--- src/rtl/fp_accum_framer.sv ---
// rtl/fp_accum_framer.sv - command/stream framer that zero-pads vectors for floating_point_accumulate
// One command per vector; elements pass through with 1-cycle latency, then PAD_MULT-aligned zero fill.
module fp_accum_framer #(
  parameter int FRAC_WIDTH = 24,
  parameter int EXP_WIDTH  = 8,
  parameter int LEN_WIDTH  = 16,
  parameter int PAD_MULT   = 16,
  localparam int DATA_WIDTH = FRAC_WIDTH + EXP_WIDTH
) (
  input  logic                  clkIn,
  input  logic                  rstNIn,
  input  logic                  cmdValidIn,
  output logic                  cmdReadyOut,
  input  logic [LEN_WIDTH-1:0]  cmdLenIn,
  input  logic                  sValidIn,
  output logic                  sReadyOut,
  input  logic [DATA_WIDTH-1:0] sDataIn,
  output logic                  validOut,
  output logic                  startOut,
  output logic                  lastOut,
  output logic [DATA_WIDTH-1:0] dataOut,
  output logic                  busyOut,
  output logic [15:0]           vecCountOut
);

  localparam int PAD_LOG = $clog2(PAD_MULT);
  localparam logic [LEN_WIDTH:0] CNT_ONE  = (LEN_WIDTH+1)'(1);
  localparam logic [LEN_WIDTH:0] PAD_FULL = (LEN_WIDTH+1)'(PAD_MULT);
  localparam logic [LEN_WIDTH:0] PAD_RND  = (LEN_WIDTH+1)'(PAD_MULT - 1);

  typedef enum logic [1:0] {
    S_IDLE   = 2'd0,
    S_STREAM = 2'd1,
    S_PAD    = 2'd2
  } state_t;

  state_t                r_state;
  logic [LEN_WIDTH-1:0]  r_len;
  logic [LEN_WIDTH:0]    r_pad_len;
  logic [LEN_WIDTH:0]    r_cnt;
  logic                  r_valid;
  logic                  r_start;
  logic                  r_last;
  logic [DATA_WIDTH-1:0] r_data;
  logic [15:0]           r_vec_count;

  logic [LEN_WIDTH:0]    w_len_ext;
  logic [LEN_WIDTH:0]    w_round;
  logic [LEN_WIDTH:0]    w_pad_len;
  logic [LEN_WIDTH:0]    w_cnt_inc;
  logic                  w_first;
  logic                  w_final;

  // Round up to the granule one bit wider than the length so 2^LEN_WIDTH-1 cannot overflow.
  assign w_len_ext = {1'b0, cmdLenIn};
  assign w_round   = w_len_ext + PAD_RND;
  assign w_pad_len = (cmdLenIn == '0) ? PAD_FULL
                                      : {w_round[LEN_WIDTH:PAD_LOG], {PAD_LOG{1'b0}}};

  assign w_cnt_inc = r_cnt + CNT_ONE;
  assign w_first   = (r_cnt == '0);
  assign w_final   = (w_cnt_inc == r_pad_len);

  assign cmdReadyOut = (r_state == S_IDLE);
  assign sReadyOut   = (r_state == S_STREAM);
  assign busyOut     = (r_state != S_IDLE);
  assign validOut    = r_valid;
  assign startOut    = r_start;
  assign lastOut     = r_last;
  assign dataOut     = r_data;
  assign vecCountOut = r_vec_count;

  always_ff @(posedge clkIn or negedge rstNIn) begin
    if (!rstNIn) begin
      r_state     <= S_IDLE;
      r_len       <= '0;
      r_pad_len   <= '0;
      r_cnt       <= '0;
      r_valid     <= 1'b0;
      r_start     <= 1'b0;
      r_last      <= 1'b0;
      r_data      <= '0;
      r_vec_count <= '0;
    end else begin
      r_valid <= 1'b0;
      r_start <= 1'b0;
      r_last  <= 1'b0;
      case (r_state)
        S_IDLE: begin
          if (cmdValidIn) begin
            r_len     <= cmdLenIn;
            r_pad_len <= w_pad_len;
            r_cnt     <= '0;
            r_state   <= (cmdLenIn != '0) ? S_STREAM : S_PAD;
          end
        end
        S_STREAM: begin
          if (sValidIn) begin
            r_cnt   <= w_cnt_inc;
            r_valid <= 1'b1;
            r_data  <= sDataIn;
            r_start <= w_first;
            r_last  <= w_final;
            if (w_final) begin
              r_vec_count <= r_vec_count + 16'd1;
            end
            if (w_cnt_inc == {1'b0, r_len}) begin
              r_state <= ({1'b0, r_len} == r_pad_len) ? S_IDLE : S_PAD;
            end
          end
        end
        S_PAD: begin
          // Zero fill (+0.0) runs free of the input stream.
          r_cnt   <= w_cnt_inc;
          r_valid <= 1'b1;
          r_data  <= '0;
          r_start <= w_first;
          r_last  <= w_final;
          if (w_final) begin
            r_vec_count <= r_vec_count + 16'd1;
            r_state     <= S_IDLE;
          end
        end
        default: r_state <= S_IDLE;
      endcase
    end
  end

endmodule

--- config.mk ---
export PLATFORM = asap7
export DESIGN_NAME = fp_accum_framer
export DESIGN_NICKNAME = d
export VERILOG_FILES = /design/src/rtl/fp_accum_framer.sv
export SDC_FILE = /design/constraint.sdc
export NUM_CORES = 1
export LEC_CHECK = 0
export BUFFER_PORTS_ARGS = -buffer_cell BUFx4_ASAP7_75t_R
export CAP_MARGIN = 25
export CORE_ASPECT_RATIO = 0.8
export CORE_MARGIN = 1.5
export CORE_UTILIZATION = 58
export CORNER = BC
export DETAILED_ROUTE_END_ITERATION = 12
export HOLD_SLACK_MARGIN = 5.0
export PLACE_DENSITY = 0.92
export RECOVER_POWER = 100
export SLEW_MARGIN = 20
export SYNTH_ARGS = -nofsm -noshare
export SYNTH_HDL_FRONTEND = slang
export SYNTH_SLANG_ARGS = --single-unit
--- constraint.sdc ---
# times in ps, capacitances in fF
create_clock -name clkIn -period 428 [get_ports clkIn]
set_input_delay 42.8 -clock clkIn [delete_from_list [all_inputs] [get_ports clkIn]]
set_output_delay 42.8 -clock clkIn [all_outputs]
set_load 5 [all_outputs]
==> impl_metrics.tcl <==
set metrics [dict create \
    p_int_mw 0.430 \
    rr_worst_depth 8 \
    dieArea_um2 229 \
    mostFrequentLayoutCells "BUFx4, DFFASRHQNx1, TIEHIx1" \
    diodes 0 \
    dp_hpwl_mm 1.44 \
    syn_area_per_cell_um2 0.147 \
    fin_nets 815 \
    comb_power_share_pct 26.6 \
    final_antenna_net_count 0 \
    fin_ws_ps 73.4 \
    cts_tree "done" \
    tightest_slew_ps 380 \
    grt-ovfl-total 0 \
    synth-seq-cells 99 \
    cts_setup_buffers 0 \
    grt_usage_pct 9.78 \
    netlist.area_leader.share_pct 44.0 \
    timing.fmax_mhz 2820 \
    viasPerCell 7.55 \
    dieHeight_um 13.8 \
    seq_power_share_pct 46.4 \
    r2r_end "vecCountOut[7]" \
    ir_drop_mv 3.46 \
    cp_max_fo 12 \
    clk_latency_ps 53 \
    cts.path.max_buffers 2 \
    ios 106 \
    start_kind "flop" \
    hold_depth 2 \
    initial_core_util_pct 60.0 \
    setup_viol 0 \
    synth_area_leaders "DFFASRHQNx1, XNOR2x2, AO32x1, INVx1, AO21x1" \
    tns_ps 0 \
    syn_to_final_growth_pct 18.8 \
    clkPwrFrac_pct 27.0 \
    drv_cap 1 \
    wl_mm 1.88 \
    reg2reg_slack_ps 73 \
    clk_pin_slew_worst_paths_ps 21 \
    die_w_um 16.6 \
    holdPathEnd "r_len[2]" \
    critPathKind "flop to flop" \
    status "finished, violations left" \
    post_cts_resized 0 \
    maxSlewHeadroom_pct -18.7 \
    cts.htree.levels 3 \
    slew_viol_final 100 \
    yosysTopAreaCell "DFFASRHQNx1" \
    numPortBuffers 105 \
    drcViolationCount 0 \
    required_ps 467 \
    drt-initial-drc-count 163 \
    min-delay-start "cmdLenIn[2]" \
    synth_area_um2 85.3 \
    synthCells 582 \
    pre_cts_ws_ps 86.0 \
    period_needed_ps 355 \
    num_vias 6382 \
    violations "max-capacitance violations, max-slew violations" \
    yosys_warnings 1 \
    cts_buffers 9 \
    synth_ff_type "DFFASRHQNx1" \
    p_switching_mw 0.240 \
    grt_pass1_wl_mm 2.96 \
    dr.pass1.iters 4 \
    place_congestion 0.583 \
    rows 39 \
    arrival_ps 393 \
    grt_pass1_vias 5696 \
    leakagePower_nw 55.1 \
    fin_skew_ps 5.19 \
    yosysUniqueCellTypes 39 \
    hold_violations 0 \
    cts_sinks 99 \
    mostFrequentLayoutCell "BUFx4" \
    core-area_um2 142 \
    hold_buffers 0 \
    placed_cell_area_um2 99.8 \
    cp-end-kind "flop" \
    sw_frac_of_total_pct 35.8 \
    root_buffer "BUFx4" \
    fin_crit_sh_pct 82.9 \
    drive_gt1_share_pct 31.6 \
    stdcell_area_um2 101 \
    ys_async_sr_fraction_pct 100 \
    grt_max_degree 100 \
    routedWlPerCell_um 2.22 \
    seq_area_frac_synth_pct 44.0 \
    hp-class "input port to flop" \
    power_density_mw_per_mm2 6610 \
    rr_startpoint "r_cnt[5]" \
    rsz0062_at_grt "false" \
]
## synthesized netlist by cell type, types with 2 or more instances
cell type	n
OR2x2	11
BUFx6f	2
NAND2x1	16
BUFx2	30
INVx1	84
OAI21x1	7
NAND3x1	4
XNOR2x1	4
AO31x2	2
AND3x1	17
AOI211x1	2
XNOR2x2	39
OAI22x1	7
AO22x1	3
BUFx3	3
OA211x2	7
OR5x1	8
AO221x1	2
OA21x2	19
NOR2x1	29
AND2x2	20
AOI21x1	15
AND4x1	11
AO32x1	37
DFFASRHQNx1	99
AND5x1	11
AO21x1	32
XOR2x2	16
OR3x1	19
OR3x2	4
OR4x1	14
## registers in the layout (all words and copies together), names as in the netlist
signal / count
validOut: 1
r_state: 2
lastOut: 1
vecCountOut: 16
dataOut: 32
startOut: 1
r_len: 16
r_pad_len: 13
r_cnt: 17
## how the worst max path moves through the flow
| stage | start | slack, ps | to |
|---|---|---|---|
| after floorplan | r_cnt[4] | 118 | vecCountOut[11] |
| after global placement | r_cnt[5] | 93 | vecCountOut[7] |
| after detailed placement | r_cnt[5] | 86 | vecCountOut[7] |
| after CTS | r_cnt[5] | 85 | vecCountOut[11] |
| after global routing | r_cnt[5] | 69 | vecCountOut[5] |
| final | r_cnt[5] | 73 | vecCountOut[7] |
## power by group through the flow
stage / logic [mW] / clock network [mW] / registers [mW]
2_1_floorplan: 0.151 / 0 / 0.296
3_3_place_gp: 0.174 / 0 / 0.316
3_5_place_dp: 0.177 / 0 / 0.317
4_1_cts: 0.177 / 0.183 / 0.309
5_1_grt: 0.185 / 0.192 / 0.312
6_report: 0.178 / 0.181 / 0.311
## per-layer routing
metal | track usage, % | vias to the layer above | wire length (µm)
M1 | - | 2282 | -
M2 | 23.1 | 3372 | 615
M3 | 18.7 | 625 | 894
M4 | 3.23 | 101 | 273
M5 | 3.12 | 2 | 92
M6 | 0 | 0 | 0
M7 | 0 | - | 0
## worst max-delay path: stages (launching register included)
cell and delay (ps):
DFFASRHQNx1 76, OR4x1 42, OR3x1 39, OA211x2 32, OR5x1 31, OR4x1 29, OR3x1 42, OR3x1 27
XNOR2x2 21
## through the flow
step / hold slack [ps] / std cells / power [mW] / utilization [%]
6_report: 8.96 / 845 / 0.670 / 71.3
5_1_grt: 6.25 / 845 / 0.688 / 71.3
4_1_cts: 7.59 / 843 / 0.669 / 71.2
3_5_place_dp: 46.4 / 828 / 0.494 / 70.2
3_3_place_gp: 45.9 / 828 / 0.490 / 70.2
2_1_floorplan: 25.9 / 680 / 0.446 / -
## logic make-up after synthesis
kind of cell              after synthesis  share of synthesized area (%)
AOI/OAI and AO/OA                     138                           18.7
buffers and inverters                 120                           7.65
and+or+nand+nor                       165                           18.5
other                                   1                         0.0513
DFF                                    99                           44.0
xor gates and xnor gates               59                           11.2
## area by class of cell
| type | count | area [µm²] |
|---|---|---|
| flip-flops and latches | 99 | 37.5 |
| multi-input cells | 362 | 41.2 |
| fillers | 691 | 40.8 |
| tie cells | 99 | 4.33 |
| well taps | 78 | 2.27 |
| clock buffers | 9 | 0.919 |
| repair buffers | 108 | 10.9 |
| inverters | 84 | 3.67 |
| clock inverters | 6 | 0.510 |
(Power assumes the default switching activity.)
